--- src/rtl/hazard_ctrl.sv ---
// Hazard and forwarding controller for the 5-stage pipeline: EX forwarding,
// load-use stall, branch flush, data-memory freeze with watchdog, perf counters.
module hazard_ctrl #(
  parameter int unsigned REG_AW  = 5,
  parameter int unsigned CNT_W   = 16,
  parameter int unsigned TIMEOUT = 64
) (
  input  logic              clk,
  input  logic              rst_n,
  input  logic [REG_AW-1:0] rs1_d_i,
  input  logic [REG_AW-1:0] rs2_d_i,
  input  logic [REG_AW-1:0] rs1_e_i,
  input  logic [REG_AW-1:0] rs2_e_i,
  input  logic [REG_AW-1:0] rd_e_i,
  input  logic [REG_AW-1:0] rd_m_i,
  input  logic [REG_AW-1:0] rd_w_i,
  input  logic              regwrite_m_i,
  input  logic              regwrite_w_i,
  input  logic              load_e_i,
  input  logic              pcsrc_e_i,
  input  logic              mem_busy_i,
  input  logic              clr_i,
  output logic              stall_f_o,
  output logic              stall_d_o,
  output logic              stall_e_o,
  output logic              stall_m_o,
  output logic              flush_d_o,
  output logic              flush_e_o,
  output logic [1:0]        fwd_a_e_o,
  output logic [1:0]        fwd_b_e_o,
  output logic              mem_wait_o,
  output logic [CNT_W-1:0]  stall_cnt_o,
  output logic [CNT_W-1:0]  flush_cnt_o,
  output logic              err_timeout_o
);

  localparam int unsigned WCNT_W = $clog2(TIMEOUT + 1);
  localparam logic [0:0]  S_RUN  = 1'b0;
  localparam logic [0:0]  S_WAIT = 1'b1;

  logic [0:0]        state, stateNext;
  logic [WCNT_W-1:0] waitCnt, waitCntNext;
  logic              errSet;
  logic              lwHz;
  logic              stallAny;
  logic              flushEvt;

  // M result wins over W; x0 is never a forwarding source.
  function automatic logic [1:0] fwdSel(
    input logic [REG_AW-1:0] rs,
    input logic              wrM,
    input logic [REG_AW-1:0] rdM,
    input logic              wrW,
    input logic [REG_AW-1:0] rdW
  );
    if (wrM && (rdM != '0) && (rdM == rs)) return 2'b10;
    if (wrW && (rdW != '0) && (rdW == rs)) return 2'b01;
    return 2'b00;
  endfunction

  always_comb begin
    fwd_a_e_o = 2'b00;
    fwd_b_e_o = 2'b00;
    if (rst_n) begin
      fwd_a_e_o = fwdSel(rs1_e_i, regwrite_m_i, rd_m_i, regwrite_w_i, rd_w_i);
      fwd_b_e_o = fwdSel(rs2_e_i, regwrite_m_i, rd_m_i, regwrite_w_i, rd_w_i);
    end
  end

  assign lwHz = load_e_i && (rd_e_i != '0) && ((rd_e_i == rs1_d_i) || (rd_e_i == rs2_d_i));

  // Freeze beats redirect beats load-use; reset forces bubbles everywhere.
  always_comb begin
    stall_f_o = 1'b0;
    stall_d_o = 1'b0;
    stall_e_o = 1'b0;
    stall_m_o = 1'b0;
    flush_d_o = 1'b0;
    flush_e_o = 1'b0;
    if (!rst_n) begin
      flush_d_o = 1'b1;
      flush_e_o = 1'b1;
    end else if (mem_busy_i) begin
      stall_f_o = 1'b1;
      stall_d_o = 1'b1;
      stall_e_o = 1'b1;
      stall_m_o = 1'b1;
    end else if (pcsrc_e_i) begin
      flush_d_o = 1'b1;
      flush_e_o = 1'b1;
    end else if (lwHz) begin
      stall_f_o = 1'b1;
      stall_d_o = 1'b1;
      flush_e_o = 1'b1;
    end
  end

  assign stallAny = stall_f_o | stall_d_o | stall_e_o | stall_m_o;
  assign flushEvt = rst_n && !mem_busy_i && pcsrc_e_i;

  always_comb begin
    stateNext   = state;
    waitCntNext = waitCnt;
    errSet      = 1'b0;
    case (state)
      S_RUN: begin
        if (mem_busy_i) begin
          stateNext   = S_WAIT;
          waitCntNext = WCNT_W'(1);
        end
      end
      S_WAIT: begin
        if (!mem_busy_i) begin
          stateNext   = S_RUN;
          waitCntNext = '0;
        end else begin
          if (waitCnt == WCNT_W'(TIMEOUT - 1)) errSet = 1'b1;
          if (waitCnt != WCNT_W'(TIMEOUT)) waitCntNext = waitCnt + WCNT_W'(1);
        end
      end
      default: begin
        stateNext   = S_RUN;
        waitCntNext = '0;
      end
    endcase
  end

  always_ff @(negedge clk or negedge rst_n) begin
    if (!rst_n) begin
      state   <= S_RUN;
      waitCnt <= '0;
    end else begin
      state   <= stateNext;
      waitCnt <= waitCntNext;
    end
  end

  assign mem_wait_o = (state == S_WAIT);

  // Clear outranks any same-cycle increment or watchdog set.
  always_ff @(negedge clk or negedge rst_n) begin
    if (!rst_n) begin
      stall_cnt_o   <= '0;
      flush_cnt_o   <= '0;
      err_timeout_o <= 1'b0;
    end else if (clr_i) begin
      stall_cnt_o   <= '0;
      flush_cnt_o   <= '0;
      err_timeout_o <= 1'b0;
    end else begin
      if (stallAny && (stall_cnt_o != '1)) stall_cnt_o <= stall_cnt_o + CNT_W'(1);
      if (flushEvt && (flush_cnt_o != '1)) flush_cnt_o <= flush_cnt_o + CNT_W'(1);
      if (errSet) err_timeout_o <= 1'b1;
    end
  end

endmodule

--- config.mk ---
export PLATFORM = asap7
export DESIGN_NAME = hazard_ctrl
export DESIGN_NICKNAME = d
export VERILOG_FILES = /design/src/rtl/hazard_ctrl.sv
export SDC_FILE = /design/constraint.sdc
export NUM_CORES = 1
export LEC_CHECK = 0
export BUFFER_PORTS_ARGS = -buffer_cell BUFx2_ASAP7_75t_R
export CAP_MARGIN = 20
export CORE_MARGIN = 2
export CORE_UTILIZATION = 54
export CORNER = BC
export CTS_BUF_LIST = BUFx16f_ASAP7_75t_R
export DETAILED_ROUTE_END_ITERATION = 12
export PLACE_DENSITY = 0.83
export SETUP_SLACK_MARGIN = 2.0
export SYNTH_ARGS = -nofsm -noshare
export SYNTH_HDL_FRONTEND = slang
export SYNTH_SLANG_ARGS = --single-unit
--- constraint.sdc ---
# times in ps, capacitances in fF
create_clock -name clk -period 260 [get_ports clk]
set_clock_uncertainty 20 [all_clocks]
set_input_delay 52 -clock clk [delete_from_list [all_inputs] [get_ports clk]]
set_output_delay 52 -clock clk [all_outputs]
set_load 0.5 [all_outputs]
==> results of run 1 <==
-- worst paths after layout --
path	slack, ps	end	from
min	31	waitCnt[6]	waitCnt[6]
max reg2reg	-24	flush_cnt_o[0]	flush_cnt_o[7]
min reg2reg	31	waitCnt[6]	waitCnt[6]
max	-72	stall_cnt_o[9]	rd_e_i[3]
min in group asynchronous	138	stall_cnt_o[0]	rst_n
max in group asynchronous	50	flush_cnt_o[7]	rst_n
-- repair_timing --
action | 4_1_cts | 5_1_grt
setup buffers | 38 | 21
resized for setup | 81 | 24
endpoints found under the setup margin | 75 | 75
pin swaps | 37 | 25
hold buffers | 0 | 0
endpoints found under the hold margin | 0 | 0
gates cloned | 1 | 1
-- layout make-up --
type	instances	share of cell area [%]
multi-input cells	196	33.6
flip-flops and latches	41	23.3
inverters	44	3.04
clock buffers	6	2.89
clock inverters	43	2.93
well taps	62	2.71
tie cells	41	2.69
repair buffers	204	28.8
-- state kept, by name, indices dropped and copies added, names as in the netlist --
name,cells
waitCnt,7
mem_wait_o,1
stall_cnt_o,16
flush_cnt_o,16
err_timeout_o,1
-- kinds of logic (layout without fill, tap and decap cells) --
logic type / count (synthesis) / count (layout) / synth area share, %
simple gates: 107 / 108 / 25.6
buf+inv: 53 / 297 / 6.63
compound gates: 50 / 50 / 13.3
flops: 41 / 41 / 39.0
xor+xnor: 38 / 38 / 15.3
other cells: 1 / 41 / 0.110
-- cells in the final DEF (no fill, tap or decap), types with 13 or more instances in the layout --
master | synthesis | final
TIEHIx1 | 1 | 41
INVx1 | 44 | 82
BUFx6f | 1 | 13
BUFx2 | 7 | 37
AND3x1 | 20 | 19
BUFx3 | 0 | 145
DFFASRHQNx1 | 41 | 41
OAI21x1 | 14 | 14
OR3x1 | 18 | 16
XNOR2x2 | 37 | 37
-- power breakdown --
| part | internal (uW) | total [uW] | leakage (uW) | switching [uW] |
|---|---|---|---|---|
| logic | 83.0 | 144 | 0.0404 | 61.3 |
| registers | 141 | 146 | 0.00413 | 5.13 |
| clock network | 249 | 447 | 0.00274 | 198 |
-- through the flow --
stage | std cells | util [%] | total power (uW) | cell area, um2 | hold slack, ps
2_1_floorplan | 330 | - | 266 | 42.3 | 17.5
3_3_place_gp | 530 | 76.8 | 307 | 54.9 | 27.2
4_1_cts | 617 | 89.6 | 703 | 64.0 | 28.0
5_1_grt | 637 | 93.3 | 760 | 66.6 | 32.4
6_report | 637 | 93.3 | 737 | 66.6 | 31.4
3_5_place_dp | 530 | 76.8 | 309 | 54.9 | 28.3
-- worst max-delay path: stages --
cell and delay (ps):
BUFx12f 10, XNOR2x2 25, AND5x2 23, OR3x2 35, AND2x4 23, NAND2x1 11
AND3x1 21
-- synth_stat cells --
master / instances / area share, %
INVx1: 44 / 4.8
DFFASRHQNx1: 41 / 39
XNOR2x2: 37 / 15
AND3x1: 20 / 4.4
OR3x1: 18 / 4.0
NAND2x1: 14 / 3.1
OAI21x1: 14 / 4.1
AO21x1: 13 / 2.9
AND2x2: 12 / 2.6
OA21x2: 12 / 3.1
AND4x1: 9 / 2.3
OA211x2: 8 / 2.3
BUFx2: 7 / 1.3
OR2x2: 7 / 1.5
OR4x1: 6 / 1.5
NOR2x1: 5 / 1.1
AND5x1: 4 / 1.2
OR5x1: 4 / 1.2
AND2x4: 3 / 1.1
AOI21x1: 3 / 0.88
AND4x2: 1 / 0.29
BUFx6f: 1 / 0.37
INVx2: 1 / 0.15
NAND2x2: 1 / 0.37
NOR3x1: 1 / 0.40
OR3x2: 1 / 0.26
OR4x2: 1 / 0.29
TIEHIx1: 1 / 0.11
XNOR2x1: 1 / 0.44
-- metal layers --
| metal | share of wire [%] | vias to the layer above | track usage [%] |
|---|---|---|---|
| M7 | 0.44 | - | 0 |
| M6 | 0.12 | 4 | 0 |
| M5 | 5.1 | 5 | 3.24 |
| M4 | 15 | 103 | 4.76 |
| M3 | 52 | 520 | 19.8 |
| M2 | 26 | 2293 | 16.7 |
| M1 | - | 1497 | - |
==> impl_metrics.py, run 1 <==
metrics = {
    "logic_synthesis": {
        "synth_area_um2": 39.8,
        "yosys_warnings": 1,
        "postSynthCellCount": 290,
        "ys_types": 29,
        "synth_area_per_cell_um2": 0.137,
        "seq_area_frac_synth_pct": 39.0,
        "synth_seq_cells": 41,
    },
    "sta": {
        "setup_ws_ps": -72.1,
        "final-setup-viol-count": 75,
        "tightest_slew_ps": 49.7,
        "timing.max_slew.rel_slack_pct": 84.5,
        "final_hold_viol_count": 0,
        "finalSetupTns_ps": -3571,
        "rsz0062_at_grt": "true",
        "slew_violations": 0,
    },
    "floorplanning": {
        "die_width_um": 12.6,
        "rows": 31,
        "io-pin-count": 87,
        "initial_utilization_pct": 55.7,
        "die_h_um": 12.6,
        "coreArea_um2": 71.4,
        "die_area_um2": 158,
    },
    "setup_path": {
        "reg2regPathDepth": 10,
        "criticalPathCategory": "in2reg",
        "cp.required_ps": 132,
        "arrival_ps": 204,
        "critical_path_peak_fanout": 6,
        "critPathLaunchType": "input pin",
        "end_kind": "register",
    },
    "routing": {
        "num_vias": 4422,
        "wl_m2_um": 423,
        "dr.pass1.iters": 4,
        "ant_nets": 0,
        "wl_per_cell_um": 2.52,
        "wl_m4_um": 248,
        "m3_length_um": 839,
        "drc": 0,
        "vias_per_cell": 6.94,
        "drt_iter0_drc": 99,
        "drt-total-wl_mm": 1.61,
    },
    "layout": {
        "nFillCells": 200,
        "drive_above_1_share_pct": 53.9,
        "nets": 617,
        "multiInputGateArea_um2": 22.4,
        "syn2layout_area_growth_pct": 67.4,
        "register_area_um2": 15.5,
        "diodes": 0,
    },
    "clock_tree": {
        "tritoncts": "done",
        "htreeDepth": 2,
        "root_buffer": "BUFx16f",
        "cts_buffers": 5,
        "max-clock-path-buffers": 2,
        "clk_pin_slew_ps": 7,
        "cts.sinks": 41,
        "clk_latency_ps": 42,
    },
    "min_path": {
        "hp-class": "reg2reg",
        "min_path_cells": 3,
    },
    "global_routing": {
        "grt_pass1_wl_mm": 1.93,
        "grt_pass1_vias": 3957,
        "grt_usage_pct": 9.16,
        "grt_overflow": 0,
        "grt_max_degree": 37,
    },
    "placement": {
        "dpl.hpwl_um": 825,
        "gp_congestion": 0.565,
        "port-buffer-count": 86,
        "place_ws_ps": -110,
    },
    "outcome": {
        "violations": "setup timing",
        "outcome": "finished, violations left",
    },
    "pwr": {
        "vdd_drop_max_mv": 7.58,
        "cellLeakagePower_uw": 0.0473,
        "power_density_mw_per_mm2": 11100,
    },
    "job": {
        "max_cap_violations": 0,
    },
}
No activity file was read; power rests on OpenSTA's default activity.
==> run 2: changes to the inputs <==
==> constraint.sdc (replaced) <==
# times in ps, capacitances in fF
create_clock -name clk -period 320 [get_ports clk]
set_clock_uncertainty 20 [all_clocks]
set_input_delay 64 -clock clk [delete_from_list [all_inputs] [get_ports clk]]
set_output_delay 64 -clock clk [all_outputs]
set_load 0.5 [all_outputs]
==> impl_metrics.py, run 2 (synthesized netlist as in run 1, its figures left out) <==
metrics = {
    "routing": {
        "drt-total-wl_mm": 1.58,
        "num_vias": 4397,
        "vias_per_cell": 6.95,
        "wl_m2_um": 431,
        "drc": 0,
        "drt_iter0_drc": 119,
        "m3_length_um": 817,
        "wl_m4_um": 255,
        "dr.pass1.iters": 4,
        "ant_nets": 0,
        "wl_per_cell_um": 2.50,
    },
    "min_path": {
        "hp-class": "reg2reg",
    },
    "setup_path": {
        "criticalPathCategory": "in2reg",
        "crit_end": "stall_cnt_o[6]",
        "end_kind": "register",
        "critical_path_peak_fanout": 4,
        "timing.rr.start": "stall_cnt_o[0]",
        "critPathLaunchType": "input pin",
        "rr_endpoint": "stall_cnt_o[0]",
        "reg2regPathDepth": 23,
        "startpoint": "rd_e_i[2]",
        "ff2ff_setup_slack_ps": -54,
        "arrival_ps": 231,
        "cp.required_ps": 171,
    },
    "layout": {
        "diodes": 0,
        "final_cell_area_um2": 66.1,
        "final_cell_mix": "BUFx3, INVx1, DFFASRHQNx1, TIEHIx1, BUFx2",
        "syn2layout_area_growth_pct": 66.0,
        "drive_above_1_share_pct": 52.9,
        "layout_commonest_cell": "BUFx3",
        "nFillCells": 217,
        "fin_util_pct": 92.5,
        "nets": 613,
        "reg_top3": "flush_cnt_o: 16 flops, stall_cnt_o: 16 flops, waitCnt: 7 flops",
    },
    "sta": {
        "slew_violations": 0,
        "timing.hold.ws_ps": 29.4,
        "tightest_slew_ps": 93.9,
        "final-setup-viol-count": 68,
        "timing.max_slew.rel_slack_pct": 70.6,
        "setup_ws_ps": -59.6,
        "finalSetupTns_ps": -2183,
        "final_hold_viol_count": 0,
        "rsz0062_at_grt": "true",
    },
    "pwr": {
        "power_density_mw_per_mm2": 9070,
        "pwr-share-clk_pct": 59.5,
        "cellLeakagePower_uw": 0.0466,
        "vdd_drop_max_mv": 5.92,
        "seq_power_share_pct": 19.7,
        "pwr-share-comb_pct": 20.8,
        "p_switching_uw": 212,
        "netSwitchingFraction_pct": 35.3,
        "p_int_uw": 387,
        "power.total_uw": 599,
    },
    "clock_tree": {
        "cts_buffers": 5,
        "clk_pin_slew_ps": 7,
        "cts.sinks": 41,
        "clk_latency_ps": 42,
        "htreeDepth": 2,
        "max-clock-path-buffers": 2,
        "root_buffer": "BUFx16f",
        "tritoncts": "done",
    },
    "global_routing": {
        "grt_overflow": 0,
        "grt_pass1_wl_mm": 2.11,
        "grt_usage_pct": 10.1,
        "grt_max_degree": 39,
        "grt_pass1_vias": 3990,
    },
    "floorplanning": {
        "initial_utilization_pct": 55.7,
        "io-pin-count": 87,
        "coreArea_um2": 71.4,
        "die_width_um": 12.6,
        "rows": 31,
        "die_area_um2": 158,
        "die_h_um": 12.6,
    },
    "placement": {
        "placed_area_um2": 53.7,
        "gp_congestion": 0.561,
        "dpl.hpwl_um": 784,
        "port-buffer-count": 86,
    },
    "outcome": {
        "violations": "setup timing",
        "outcome": "finished, violations left",
    },
    "job": {
        "max_cap_violations": 0,
    },
}
-- run 2: worst min path at each step --
| stage | start | endpoint | cells after the start |
|---|---|---|---|
| finish | waitCnt[0] | waitCnt[0] | 1 |
| detailed placement | err_timeout_o | err_timeout_o | 1 |
| CTS | waitCnt[0] | waitCnt[0] | 1 |
| global placement | err_timeout_o | err_timeout_o | 1 |
| global route | waitCnt[0] | waitCnt[0] | 1 |
| floorplan | err_timeout_o | err_timeout_o | 1 |
-- run 2: through the flow --
stage / setup slack, ps / cells
floorplan: -73.8 / 330
global placement: -89.6 / 515
detailed placement: -92.1 / 515
CTS: -54.1 / 618
global route: -59.2 / 633
finish: -59.6 / 633
-- run 2: timing repair --
action | CTS | global route
endpoints found under the setup margin | 72 | 68
resized for setup | 83 | 7
cloned | 2 | 0
pin swaps | 46 | 25
setup buffers | 53 | 16
hold buffers | 0 | 0
-- run 2: worst max-delay path, stage by stage --
cell and delay [ps]:
BUFx6f 10, OR5x1 36, AO21x1 20, OA211x2 33, NAND2x2 16, BUFx6f 16
OAI21x1 6, OA211x2 26
-- run 2: final cells by class --
| cell class | count | area [um2] | area share (%) |
|---|---|---|---|
| Timing Repair Buffer | 199 | 18.6 | 28.2 |
| Tie cell | 41 | 1.79 | 2.71 |
| Sequential cell | 41 | 15.5 | 23.5 |
| Clock inverter | 43 | 1.90 | 2.87 |
| Multi-Input combinational cell | 197 | 22.5 | 34.0 |
| Clock buffer | 6 | 1.92 | 2.91 |
| Inverter | 44 | 2.03 | 3.07 |
| Tap cell | 62 | 1.81 | 2.74 |
-- run 2: routing by layer --
layer  share of wire [%]  track usage, %  vias to the layer above
M1                     -               -                     1492
M2                    27            18.7                     2253
M3                    52            21.8                      549
M4                    16            5.27                      103
M5                   5.0            3.52                        0
M6                     0               0                        0
M7                     0               0                        -
-- run 2: power groups by stage --
stage / combinational [uW] / clock [uW] / sequential [uW]
floorplan: 57.4 / 39.2 / 120
global placement: 90.7 / 39.2 / 120
detailed placement: 91.8 / 39.2 / 120
CTS: 115 / 339 / 118
global route: 127 / 371 / 118
finish: 125 / 356 / 118
==> run 3: changes to the inputs <==
--- a/config.mk
+++ b/config.mk
@@ -7,6 +7,7 @@
 export LEC_CHECK = 0
 export BUFFER_PORTS_ARGS = -buffer_cell BUFx2_ASAP7_75t_R
 export CAP_MARGIN = 20
+export CORE_ASPECT_RATIO = 1.5
 export CORE_MARGIN = 2
 export CORE_UTILIZATION = 54
 export CORNER = BC
==> impl_metrics.py, run 3 (synthesized netlist as in run 1, its figures left out) <==
metrics = {
    "outcome": {
        "outcome": "finished, violations left",
        "violations": "setup timing",
    },
    "global_routing": {
        "grt_max_degree": 46,
        "grt_overflow": 0,
        "grt_pass1_vias": 3690,
        "grt_pass1_wl_mm": 1.78,
        "grt_usage_pct": 8.58,
    },
    "pwr": {
        "vdd_drop_max_mv": 5.12,
        "cellLeakagePower_uw": 0.0436,
        "power_density_mw_per_mm2": 8660,
    },
    "setup_path": {
        "rr_endpoint": "flush_cnt_o[1]",
        "criticalPathCategory": "in2reg",
        "reg2regPathDepth": 10,
        "startpoint": "rs1_d_i[1]",
        "ff2ff_setup_slack_ps": 20,
        "cp.required_ps": 172,
        "end_kind": "register",
        "critical_path_peak_fanout": 10,
        "timing.rr.start": "flush_cnt_o[0]",
        "arrival_ps": 223,
        "critPathLaunchType": "input pin",
    },
    "layout": {
        "multiInputGateArea_um2": 22.3,
        "instances_no_fill": 621,
        "register_area_um2": 15.5,
        "layout_commonest_cell": "BUFx3",
        "fin_util_pct": 90.0,
        "syn2layout_area_growth_pct": 60.3,
        "nFillCells": 225,
        "drive_above_1_share_pct": 51.4,
        "final_cell_mix": "BUFx3, INVx1, DFFASRHQNx1, TIEHIx1, BUFx2",
        "diodes": 0,
        "nets": 587,
        "reg_top3": "flush_cnt_o: 16 flops, stall_cnt_o: 16 flops, waitCnt: 7 flops",
    },
    "sta": {
        "rsz0062_at_grt": "true",
        "finalSetupTns_ps": -2092,
        "slew_violations": 0,
        "setup_ws_ps": -50.4,
        "tightest_slew_ps": 77.5,
        "timing.max_slew.rel_slack_pct": 75.8,
        "final_hold_viol_count": 0,
        "final-setup-viol-count": 64,
    },
    "clock_tree": {
        "cts.sinks": 41,
        "cts_buffers": 5,
        "tritoncts": "done",
        "root_buffer": "BUFx16f",
        "cts_hold_repair.buffers": 0,
        "clk_latency_ps": 42,
        "clk_pin_slew_ps": 7,
        "htreeDepth": 2,
        "max-clock-path-buffers": 2,
    },
    "routing": {
        "m3_length_um": 655,
        "drc": 0,
        "wl_per_cell_um": 2.04,
        "top_layer_used": "M5",
        "num_vias": 3947,
        "wl_m4_um": 184,
        "wl_m2_um": 374,
        "vias_per_cell": 6.36,
        "drt-total-wl_mm": 1.27,
        "dr.pass1.iters": 4,
        "ant_nets": 0,
        "drt_iter0_drc": 139,
    },
    "job": {
        "max_cap_violations": 0,
    },
    "min_path": {
        "min_path_cells": 1,
        "hold_start": "waitCnt[0]",
        "holdPathEnd": "waitCnt[0]",
        "hp-class": "reg2reg",
    },
    "floorplanning": {
        "die_width_um": 11.0,
        "io-pin-count": 87,
        "initial_utilization_pct": 56.1,
        "rows": 38,
        "die_area_um2": 160,
        "coreArea_um2": 70.9,
        "die_h_um": 14.5,
    },
    "placement": {
        "dp.cells": 534,
        "gp_congestion": 0.558,
        "port-buffer-count": 86,
        "dpl.hpwl_um": 796,
    },
}
[run 3: cell count changes in the layout (fill, tap and decap cells not counted), moves of 2 or more]
| cell | delta |
|---|---|
| BUFx3 | -20 |
| BUFx6f | -5 |
| NAND2x1 | -2 |
| NAND2x2 | +2 |
[run 3: per-stage QoR]
stage	hold WS [ps]	total power, uW	area, um2	setup WS, ps
global placement	19.4	250	54.4	-89.1
finish	29.0	553	63.8	-50.4
floorplan	17.5	216	42.3	-73.8
CTS	27.5	543	62.1	-50.3
detailed placement	20.0	251	54.4	-91.9
global route	30.6	571	63.8	-51.4
[run 3: worst max path at each step]
stage	end	slack, ps	depth (start not counted)
2_1_floorplan	flush_cnt_o[5]	-74	8
3_3_place_gp	stall_cnt_o[11]	-89	7
3_5_place_dp	stall_cnt_o[11]	-92	7
4_1_cts	stall_cnt_o[6]	-50	8
5_1_grt	stall_cnt_o[6]	-51	8
6_report	stall_cnt_o[11]	-50	7
[run 3: critical path, stage by stage]
cell and delay [ps]:
BUFx3 10, XNOR2x2 25, AND5x2 22, OR3x2 33
AND2x4 24, AO21x1 17, OA211x2 25
[run 3: area by class of cell]
| class | count | area share, % |
|---|---|---|
| clock buffers | 5 | 2.51 |
| clock inverters | 44 | 3.52 |
| inverters | 44 | 3.18 |
| multi-input cells | 195 | 35.0 |
| flip-flops and latches | 41 | 24.4 |
| well taps | 76 | 3.47 |
| tie cells | 41 | 2.81 |
| repair buffers | 175 | 25.2 |
[run 3: repair_timing]
action | in CTS | in global routing
gates resized for setup | 71 | 13
setup buffers | 25 | 17
setup endpoints to repair | 72 | 69
pin swaps | 34 | 14
[run 3: metal layers]
layer | up-vias | track usage [%]
M6 | 0 | 0
M1 | 1436 | -
M7 | - | 0
M4 | 63 | 5.07
M5 | 0 | 3.30
M3 | 369 | 18.4
M2 | 2079 | 15.2
[run 3: report_power, final]
part           internal [uW]  switching, uW
registers                114           3.72
logic                   61.4           45.7
clock network            176            151
total                    352            201
